===== src/rtl/legv8_instr_encoder.sv =====
// LEGv8 instruction encoder: turns op/field requests into 32-bit machine words,
// buffers them in a FIFO and streams them out with an auto-incrementing byte address.
// Optional immediate range check enabled by defining LEGV8_ENC_IMM_CHECK_EN.
module legv8_instr_encoder #(
  parameter int DEPTH     = 4,
  parameter int ADDR_W    = 8,
  parameter int BASE_ADDR = 0
) (
  input  logic                     clk,
  input  logic                     reset,
  input  logic                     req_valid,
  output logic                     req_ready,
  input  logic [2:0]               req_op,
  input  logic [4:0]               req_rd,
  input  logic [4:0]               req_rn,
  input  logic [4:0]               req_rm,
  input  logic [25:0]              req_imm,
  output logic                     out_valid,
  input  logic                     out_ready,
  output logic [31:0]              out_instr,
  output logic [ADDR_W-1:0]        out_addr,
  output logic [$clog2(DEPTH):0]   fifo_count,
  output logic                     imm_ovf
);
  localparam int PTR_W = $clog2(DEPTH);
  localparam int CNT_W = PTR_W + 1;

  logic [31:0]       mem_q [DEPTH];
  logic [PTR_W-1:0]  wr_ptr_q, rd_ptr_q;
  logic [CNT_W-1:0]  count_q, count_d;
  logic              ready_q;
  logic [ADDR_W-1:0] addr_q;
  logic [31:0]       enc;
  logic              imm_bad, push, wr_en, pop;

  always_comb begin
    enc = '0;
    case (req_op)
      3'd0: enc = {11'b10001011000, req_rm, 6'b0, req_rn, req_rd};
      3'd1: enc = {11'b11001011000, req_rm, 6'b0, req_rn, req_rd};
      3'd2: enc = {11'b10001010000, req_rm, 6'b0, req_rn, req_rd};
      3'd3: enc = {11'b10101010000, req_rm, 6'b0, req_rn, req_rd};
      3'd4: enc = {11'b11111000010, req_imm[8:0], 2'b00, req_rn, req_rd};
      3'd5: enc = {11'b11111000000, req_imm[8:0], 2'b00, req_rn, req_rd};
      3'd6: enc = {8'b10110100, req_imm[18:0], req_rd};
      3'd7: enc = {6'b000101, req_imm};
      default: enc = '0;
    endcase
  end

`ifdef LEGV8_ENC_IMM_CHECK_EN
  always_comb begin
    imm_bad = 1'b0;
    if ((req_op == 3'd4 || req_op == 3'd5) && (|req_imm[25:9])) imm_bad = 1'b1;
    if (req_op == 3'd6 && (|req_imm[25:19]))                    imm_bad = 1'b1;
  end
`else
  assign imm_bad = 1'b0;
`endif

  assign push      = req_valid && ready_q;
  assign wr_en     = push && !imm_bad;
  assign pop       = out_valid && out_ready;
  assign req_ready = ready_q;
  assign out_valid = (count_q != '0);
  // Force zero when empty so stale storage never shows on the bus.
  assign out_instr = out_valid ? mem_q[rd_ptr_q] : 32'h0;
  assign out_addr  = addr_q;
  assign fifo_count = count_q;

  always_comb begin
    count_d = count_q;
    case ({wr_en, pop})
      2'b10:   count_d = count_q + 1'b1;
      2'b01:   count_d = count_q - 1'b1;
      default: count_d = count_q;
    endcase
  end

  always_ff @(posedge clk) begin
    if (wr_en) mem_q[wr_ptr_q] <= enc;
  end

  always_ff @(posedge clk) begin
    if (reset) begin
      wr_ptr_q <= '0;
      rd_ptr_q <= '0;
      count_q  <= '0;
      ready_q  <= 1'b1;
      addr_q   <= ADDR_W'(BASE_ADDR);
    end else begin
      if (wr_en) wr_ptr_q <= wr_ptr_q + 1'b1;
      if (pop) begin
        rd_ptr_q <= rd_ptr_q + 1'b1;
        addr_q   <= addr_q + ADDR_W'(4);
      end
      count_q <= count_d;
      ready_q <= (count_d != CNT_W'(DEPTH));
    end
  end

`ifdef LEGV8_ENC_IMM_CHECK_EN
  logic ovf_q;
  always_ff @(posedge clk) begin
    if (reset) ovf_q <= 1'b0;
    else       ovf_q <= push && imm_bad;
  end
  assign imm_ovf = ovf_q;
`else
  assign imm_ovf = 1'b0;
`endif
endmodule


===== config.mk =====
export PLATFORM = asap7
export DESIGN_NAME = legv8_instr_encoder
export DESIGN_NICKNAME = d
export VERILOG_FILES = /design/src/rtl/legv8_instr_encoder.sv
export SDC_FILE = /design/constraint.sdc
export NUM_CORES = 1
export LEC_CHECK = 0
export ABC_CLOCK_PERIOD_IN_PS = 250
export BUFFER_PORTS_ARGS = -buffer_cell BUFx4_ASAP7_75t_R
export CAP_MARGIN = 20
export CORE_MARGIN = 1
export CORE_UTILIZATION = 40
export CORNER = TC
export DETAILED_ROUTE_END_ITERATION = 7
export GPL_ROUTABILITY_DRIVEN = 1
export SYNTH_ARGS = -nofsm -noshare
export SYNTH_HDL_FRONTEND = slang
export SYNTH_SLANG_ARGS = --single-unit

===== constraint.sdc =====
# times in ps, capacitances in fF
create_clock -name clk -period 250 [get_ports clk]
set_input_delay 12.5 -clock clk [delete_from_list [all_inputs] [get_ports clk]]
set_output_delay 12.5 -clock clk [all_outputs]
set_load 1 [all_outputs]

==> out/summary.txt, run 1 <==
outcome: finished with violations
violated checks: setup timing
worst path arrival time: 307 ps
synthesized instance count: 871
core area: 264 um2
worst supply voltage drop on vdd: 6.91 mV
Post-Route Setup TNS: -2088 ps
Yosys warning count: 1
Design Power: 2540 uW
static leakage: 0.128 uW
Final Max Slew Viols: 0
max-cap check violation count: 0
clock-pin slew on the worst setup and hold paths: 17 ps
number of buffers added on ports: 90
fin crit period: 320 ps
pin count of the biggest net entering global routing: 38
crit path capture type: output pin
area of the die: 338 um2
gr usage total: 8.69%
first-pass iteration count of the detailed router: 4
post-synthesis to final-layout area growth: 20.0%
Antenna Violating Nets Remaining: 0
critical path startpoint category: register
Congestion Overflow GR: 0
DR vias/cell: 7.08
worst rel slew slack: 66.9%
worst-skew pair later-pin latency: 84 ps
GP Congestion: 0.553
final routed DRC violation total: 0
most area-consuming cells after synthesis: DFFHQNx1 (39%), AO21x1 (9.9%), NAND2x1 (9.4%), OA21x2 (8.7%), OA211x2 (7.2%)
RSZ-0062 raised after global routing: yes
setup slack of the critical path after layout: -69.9 ps
Synth top area share: 39.1%
cells traversed along the worst timing path: BUFx6f > BUFx8 > OA211x2 > OA21x2 > BUFx4
Hold Crit Class: primary input to register
post-synthesis cell type count: 31
H-tree depth reported by CTS: 4
proportion of synthesized chip area in sequential cells: 39.1%
aggregate routed wire length: 2480 um
critical path fanouts, max: 5
Final Net Count: 1,038
async set or reset register ratio after synthesis: 0%
number of sinks handled by clock tree synthesis: 144
cell types with the highest counts after synthesis: DFFHQNx1 (144), AO21x1 (122), NAND2x1 (115)
most instantiated flip-flop cell in the synthesis netlist: DFFHQNx1
startpoint of the lowest-slack register-to-register path: req_ready
buffer cell driving the clock tree root: BUFx4
global-route wire length before repair: 3740 um
cell row count: 60
vias in the first global route: 7,073
Fin. Hold Viols: 0
wire length per cell after detailed routing: 2.21 um
startpoint of the most critical hold path: req_imm[9]
endpoint required time on the critical path: 238 ps
proportion of layout cells with a drive suffix above 1: 45.5%
total CTS buffers: 17
number of buffers on the longest clock path: 2
slew at the pin with the worst max-slew slack: 106 ps
die span in y: 18.4 um
WHS: 2.10 ps
drt initial violations: 153
Worst path slowest cell: DFFHQNx3
vias after detailed routing: 7,939
filler instances: 1,370
largest stage delay on the critical path: 76 ps
number of placed I/O pins: 94
CTS tree: built
leading area contributor after synthesis: DFFHQNx1
cell with the most instances after synthesis: DFFHQNx1
post-synthesis instance area: 107 um2
Synth Area per Inst: 0.123 um2
register bit count reported by yosys: 144
Detail Placement HPWL: 1560 um
final setup violation count: 33
clock skew after layout: 5.10 ps
Setup Crit Path Kind: register to output pin
Max Clock Freq: 3130 MHz
initial cell density of the core: 40.6%
P per Cell Area: 19,700 nW/um2
Placed Instances: 1,047
period utilization: 128%
post-layout utilization of the core: 48.7%
number of standard cells in the layout, taps in and fillers out: 1,122
diodes inserted: 0
Horiz. Die Dim: 18.4 um
where the power goes:
group / total, uW / leakage, uW / internal [uW] / switching (uW)
logic: 707 / 0.0868 / 427 / 280
clock network: 741 / 0.00873 / 453 / 289
registers: 1090 / 0.0327 / 989 / 99.0
placed cells by master (no fill, tap or decap), types with 2 or more instances in the layout:
master,count
DFFHQNx1,143
AND4x2,2
OA22x2,12
BUFx6f,18
INVx3,4
BUFx10,18
OR2x2,5
TIELOx1,3
OA211x2,66
BUFx24,3
AND2x2,66
OR4x1,7
OA21x2,91
AND4x1,5
OR3x1,4
AND3x1,22
OAI21x1,4
NAND2x1,114
BUFx4,87
INVx5,4
INVx1,80
INVx6,3
BUFx2,35
NOR2x1,38
AOI21x1,2
XNOR2x2,6
BUFx12f,7
AO21x1,122
BUFx3,21
logic make-up after synthesis:
| logic type | Yosys count | synth area share, % |
|---|---|---|
| and+or+nand+nor | 266 | 22.0 |
| AOI/OAI and AO/OA | 299 | 28.3 |
| other | 1 | 0.0408 |
| buffers and inverters | 154 | 9.41 |
| DFF | 144 | 39.1 |
| xor gates and xnor gates | 7 | 1.05 |
cell type report:
| type | instances | area [um2] | area share (%) |
|---|---|---|---|
| multi-input combinational | 572 | 55.2 | 42.9 |
| sequential | 144 | 42.0 | 32.7 |
| timing repair buffer | 168 | 18.1 | 14.0 |
| clock buffer | 23 | 5.16 | 4.01 |
| inverter | 84 | 3.88 | 3.01 |
| tap | 120 | 3.50 | 2.72 |
| clock inverter | 8 | 0.729 | 0.567 |
| tie | 3 | 0.131 | 0.102 |
through the flow:
| step | area, um2 | setup WS (ps) |
|---|---|---|
| 2_1_floorplan | 107 | 15.6 |
| 6_report | 129 | -69.9 |
| 3_5_place_dp | 118 | 5.47 |
| 5_1_grt | 129 | -78.0 |
| 3_3_place_gp | 118 | 7.97 |
| 4_1_cts | 128 | -68.1 |
metal layers:
layer	up-vias	global-route usage (%)	routed length, um
M2	4394	21.7	1110
M6	0	0	0
M1	3143	-	-
M5	0	1.87	49
M4	48	2.71	191
M7	-	0	0
M3	354	16.3	1130
worst max-delay path: cells and delay by family, from the launching register on:
kind,cells,cell delay (ps)
flip-flops,1,76
AO/OA/AOI/OAI,2,57
buffers and inverters,3,86
registers in the layout (all words and copies together), names as in the netlist, named ones only:
| signal | count |
|---|---|
| rd_ptr_q | 2 |
| mem_q | 128 |
| wr_ptr_q | 2 |
| req_ready | 1 |
| out_addr | 6 |
| fifo_count | 3 |
timing repair:
| action | 4_1_cts | 5_1_grt |
|---|---|---|
| hold endpoints to repair | 63 | 13 |
| endpoints found under the setup margin | 34 | 55 |
| resized for setup | 30 | 6 |
| gates cloned | 4 | 2 |
| pin swaps | 3 | 1 |
| hold buffers | 27 | 7 |
| setup buffers | 3 | 1 |
path summary, 6_finish.rpt:
path,endpoint,slack (ps),depth (start not counted)
worst max register to register,mem_q[2][16],5,4
worst min register to register,mem_q[3][27],53,1
worst max-delay path,out_instr[26],-70,5
worst min-delay path,mem_q[3][14],2,4
No activity file was read; power rests on OpenSTA's default activity.
==> inputs of run 2 (changes only) <==
CTS_CLUSTER_DIAMETER = 25   (was not set)
HOLD_SLACK_MARGIN = 15.0   (was not set)
==> run 2 against run 1 <==
Effect of this change:
- the run still ends with setup timing unresolved
- highest routed layer unchanged
- critical path depth increased by 1
- largest power group unchanged
- maximum frequency is 0.27% higher
- cell count rose by 4.1%
- worst hold slack better by 16 ps
- critical path type unchanged
- die area unchanged
- via count up 1.8%
==> out/summary.txt, run 2 (same netlist as run 1, synthesis figures left out) <==
outcome: finished with violations
violated checks: setup timing
core area: 264 um2
setup slack of the critical path after layout: -69.1 ps
final setup violation count: 33
DR vias/cell: 6.92
worst rel slew slack: 67.0%
worst supply voltage drop on vdd: 6.91 mV
vias in the first global route: 7,316
number of placed I/O pins: 94
gr usage total: 8.88%
startpoint of the most critical hold path: req_imm[20]
Design Power: 2550 uW
Max Clock Freq: 3130 MHz
setup slack of the worst register-to-register path: 4 ps
clock skew after layout: 5.34 ps
H-tree depth reported by CTS: 4
P per Cell Area: 19,300 nW/um2
number of buffers added on ports: 90
diodes inserted: 0
initial cell density of the core: 40.6%
CTS tree: built
post-synthesis to final-layout area growth: 23.1%
worst path arrival time: 307 ps
most frequent standard cell in the layout excluding fill and tap cells: DFFHQNx1
cell row count: 60
number of flip-flops under the largest register name: 128
final routed DRC violation total: 0
global-route wire length before repair: 3830 um
crit path capture type: output pin
total CTS buffers: 17
pin count of the biggest net entering global routing: 38
Worst R2R Path Depth: 4
die span in y: 18.4 um
Hold Crit Class: primary input to register
slew at the pin with the worst max-slew slack: 106 ps
buffer cell driving the clock tree root: BUFx4
Antenna Violating Nets Remaining: 0
aggregate routed wire length: 2510 um
period utilization: 128%
fin crit period: 319 ps
Fin. Hold Viols: 0
worst hold path cell count: 5
startpoint of the lowest-slack register-to-register path: req_ready
wire length per cell after detailed routing: 2.15 um
end point of the most critical hold path: mem_q[0][20]
number of sinks handled by clock tree synthesis: 144
max-cap check violation count: 0
proportion of layout cells with a drive suffix above 1: 47.9%
RSZ-0062 raised after global routing: yes
area of the die: 338 um2
vias after detailed routing: 8,083
Setup Crit Path Kind: register to output pin
number of buffers on the longest clock path: 2
Final Max Slew Viols: 0
commonest cells after routing, fill and taps aside: DFFHQNx1 (143), AO21x1 (122), NAND2x1 (114), OA21x2 (91), BUFx4 (87)
critical path fanouts, max: 21
worst-skew pair later-pin latency: 84 ps
Post-Layout Inst Area: 132 um2
GP Congestion: 0.553
Horiz. Die Dim: 18.4 um
WHS: 17.8 ps
worst reg2reg path endpoint: mem_q[2][20]
drt initial violations: 148
clock-pin slew on the worst setup and hold paths: 16 ps
Final Net Count: 1,084
Congestion Overflow GR: 0
post-place instance area: 118 um2
Detail Placement HPWL: 1560 um
static leakage: 0.131 uW
Reg with most FFs: mem_q
critical path startpoint category: register
endpoint required time on the critical path: 238 ps
first-pass iteration count of the detailed router: 4
==> run 2: layout make-up <==
| type | instances | area, um2 |
|---|---|---|
| repair buffers | 214 | 21.4 |
| clock buffers | 23 | 5.16 |
| fillers | 1355 | 132 |
| tie cells | 3 | 0.131 |
| flip-flops and latches | 144 | 42.0 |
| inverters | 84 | 3.88 |
| well taps | 120 | 3.50 |
| multi-input cells | 572 | 55.2 |
| clock inverters | 8 | 0.729 |
==> run 2: per-stage QoR <==
step | TNS, ps | std cells | util [%] | worst slack, ps
CTS | -2090 | 1162 | 49.7 | -68.1
floorplan | 0 | 873 | - | 15.6
global route | -2444 | 1168 | 50.0 | -78.0
finish | -2094 | 1168 | 50.0 | -69.1
global placement | 0 | 1047 | 44.5 | 7.97
detailed placement | 0 | 1047 | 44.5 | 5.47
==> run 2: worst max path at each step <==
| stage | slack [ps] | startpoint | to |
|---|---|---|---|
| 2_1_floorplan | 16 | wr_ptr_q[0] | mem_q[0][27] |
| 3_3_place_gp | 8 | req_ready | mem_q[2][19] |
| 3_5_place_dp | 5 | req_ready | mem_q[2][18] |
| 4_1_cts | -68 | register | out_instr[10] |
| 5_1_grt | -78 | register | out_instr[25] |
| 6_report | -69 | register | out_instr[25] |
==> run 2: worst max-delay path, stage by stage (launching register included) <==
cell	delay [ps]
DFFHQNx3	70
BUFx12f	25
BUFx12f	24
NAND2x1	10
OA211x2	35
OA21x2	24
BUFx4	25
==> run 2: where the power goes <==
| part | internal, uW | switching, uW |
|---|---|---|
| clock | 453 | 289 |
| sequential | 989 | 98.9 |
| combinational | 437 | 283 |
==> run 2: what timing repair did <==
action	4_1_cts	5_1_grt
setup endpoints to repair	34	55
hold endpoints to repair	132	4
cloned	4	2
pin swaps	3	1
gates resized for setup	30	6
setup buffers	3	1
hold buffers	77	3
==> run 2: routing by layer <==
| layer | track usage (%) | wire [um] |
|---|---|---|
| M7 | 0 | 0 |
| M5 | 1.88 | 49 |
| M6 | 0 | 0 |
| M4 | 2.75 | 202 |
| M3 | 16.8 | 1150 |
| M2 | 22.1 | 1110 |
==> inputs of run 3 (changes only) <==
BUFFER_PORTS_ARGS = not set   (was -buffer_cell BUFx4_ASAP7_75t_R)
DONT_BUFFER_PORTS = 1   (was not set)
==> run 3 against run 2 <==
Effect of this change:
- the flow still finishes with violations (setup timing)
- first-iteration DRC count up 23%
- via count down 1.2%
- clock power up 24%
- global-route usage about the same
- total power up 5.1%
- wire length down 1.4%
- sequential power about the same
==> out/summary.txt, run 3 (same netlist as run 1, synthesis figures left out) <==
number of placed I/O pins: 94
outcome: finished with violations
endpoint required time on the critical path: 238 ps
worst reg2reg path endpoint: mem_q[3][22]
gr usage total: 8.92%
vias in the first global route: 7,334
post-synthesis to final-layout area growth: 20.1%
worst slack, placed: 4.71 ps
crit path capture type: output pin
aggregate routed wire length: 2470 um
violated checks: setup timing
P per Cell Area: 20,800 nW/um2
pin count of the biggest net entering global routing: 38
Reg with most FFs: mem_q
Worst path slowest cell: DFFHQNx3
setup slack of the critical path after layout: -44.8 ps
slew at the pin with the worst max-slew slack: 81.1 ps
Final Net Count: 1,065
RSZ-0062 raised after global routing: yes
worst rel slew slack: 74.6%
drt initial violations: 182
H-tree depth reported by CTS: 4
Congestion Overflow GR: 0
Antenna Violating Nets Remaining: 0
number of buffers added on ports: 0
DR vias/cell: 6.95
most frequent standard cell in the layout excluding fill and tap cells: BUFx2
fin crit period: 295 ps
commonest cells after routing, fill and taps aside: BUFx2 (166), DFFHQNx1 (143), AO21x1 (122), NAND2x1 (115), OA21x2 (91)
number of buffers on the longest clock path: 2
die span in y: 18.4 um
Horiz. Die Dim: 18.4 um
Detail Placement HPWL: 1500 um
critical path startpoint category: register
Final Max Slew Viols: 0
worst-skew pair later-pin latency: 84 ps
largest stage delay on the critical path: 72 ps
cell row count: 60
CTS tree: built
vias after detailed routing: 7,988
number of sinks handled by clock tree synthesis: 144
Setup Crit Path Kind: register to output pin
diodes inserted: 0
first-pass iteration count of the detailed router: 4
area of the die: 338 um2
clock-pin slew on the worst setup and hold paths: 16 ps
critical path fanouts, max: 12
startpoint of the lowest-slack register-to-register path: req_ready
Max Clock Freq: 3390 MHz
wire length per cell after detailed routing: 2.15 um
number of flip-flops under the largest register name: 128
clock skew after layout: 5.17 ps
final setup violation count: 32
Worst R2R Path Depth: 4
Fin. Hold Viols: 0
total CTS buffers: 17
static leakage: 0.123 uW
period utilization: 118%
final routed DRC violation total: 0
proportion of layout cells with a drive suffix above 1: 46.9%
Post-Route Setup TNS: -1308 ps
global-route wire length before repair: 3890 um
GP Congestion: 0.540
core area: 264 um2
initial cell density of the core: 40.6%
post-layout utilization of the core: 48.8%
end point of the critical path: out_instr[12]
worst supply voltage drop on vdd: 7.84 mV
max-cap check violation count: 0
Hold Crit Class: primary input to register
buffer cell driving the clock tree root: BUFx4
setup slack of the worst register-to-register path: 3 ps
cells traversed along the worst timing path: BUFx12f > BUFx16f > NAND2x1 > OA211x2 > OA21x2
worst path arrival time: 282 ps
## run 3: changes by cell type in the layout (fill, tap and decap cells not counted), sizes merged
cell / change
BUF: -13
INV: -5
## run 3: what timing repair did
item,in CTS,in global routing
hold buffers,163,2
hold endpoints to repair,144,3
setup buffers,1,1
resized for setup,20,2
pin swaps,0,1
gates cloned,4,0
endpoints found under the setup margin,32,80
## run 3: worst min path at each step
stage,depth (start not counted),slack (ps),start,to
after floorplan,2,29,reset,wr_ptr_q[1]
after global placement,1,26,req_op[2],mem_q[0][28]
after detailed placement,1,26,req_op[2],mem_q[0][28]
after CTS,6,15,out_ready,req_ready
after global routing,4,15,req_op[2],mem_q[2][28]
final,6,19,out_ready,req_ready
## run 3: metal layers
metal / up-vias / routed length [um] / part of all wire [%] / track usage [%]
M1: 3198 / - / - / -
M2: 4296 / 1070 / 43 / 22.9
M3: 430 / 1080 / 44 / 16.2
M4: 64 / 261 / 11 / 2.70
M5: 0 / 55 / 2.2 / 2.08
M6: 0 / 0 / 0 / 0
M7: - / 0 / 0 / 0
## run 3: power breakdown
group / total [uW] / switching (uW) / internal [uW] / leakage (uW)
logic: 674 / 277 / 397 / 0.0789
clock network: 917 / 291 / 626 / 0.0115
registers: 1090 / 98.7 / 989 / 0.0327
total: 2680 / 667 / 2010 / 0.123
## run 3: cell type report
cell class | instances | area (um2)
clock buffer | 29 | 7.23
clock inverter | 3 | 0.292
fill | 1312 | 135
inverter | 84 | 3.82
multi-input combinational | 572 | 55.1
sequential | 144 | 42.0
tap | 120 | 3.50
tie | 3 | 0.131
timing repair buffer | 195 | 16.7
## run 3: critical path: cells and delay by family (launching register included)
kind,cells,cell delay (ps)
compound gates,2,50
buf+inv,2,54
flops,1,72
simple gates,1,14
## run 3: through the flow
stage	cells	hold slack, ps	area [um2]	total power (uW)
after floorplan	873	28.7	107	1670
after global placement	947	25.9	107	1710
after detailed placement	947	25.7	107	1710
after CTS	1147	15.0	128	2680
after global routing	1150	15.0	129	2750
final	1150	18.7	129	2680
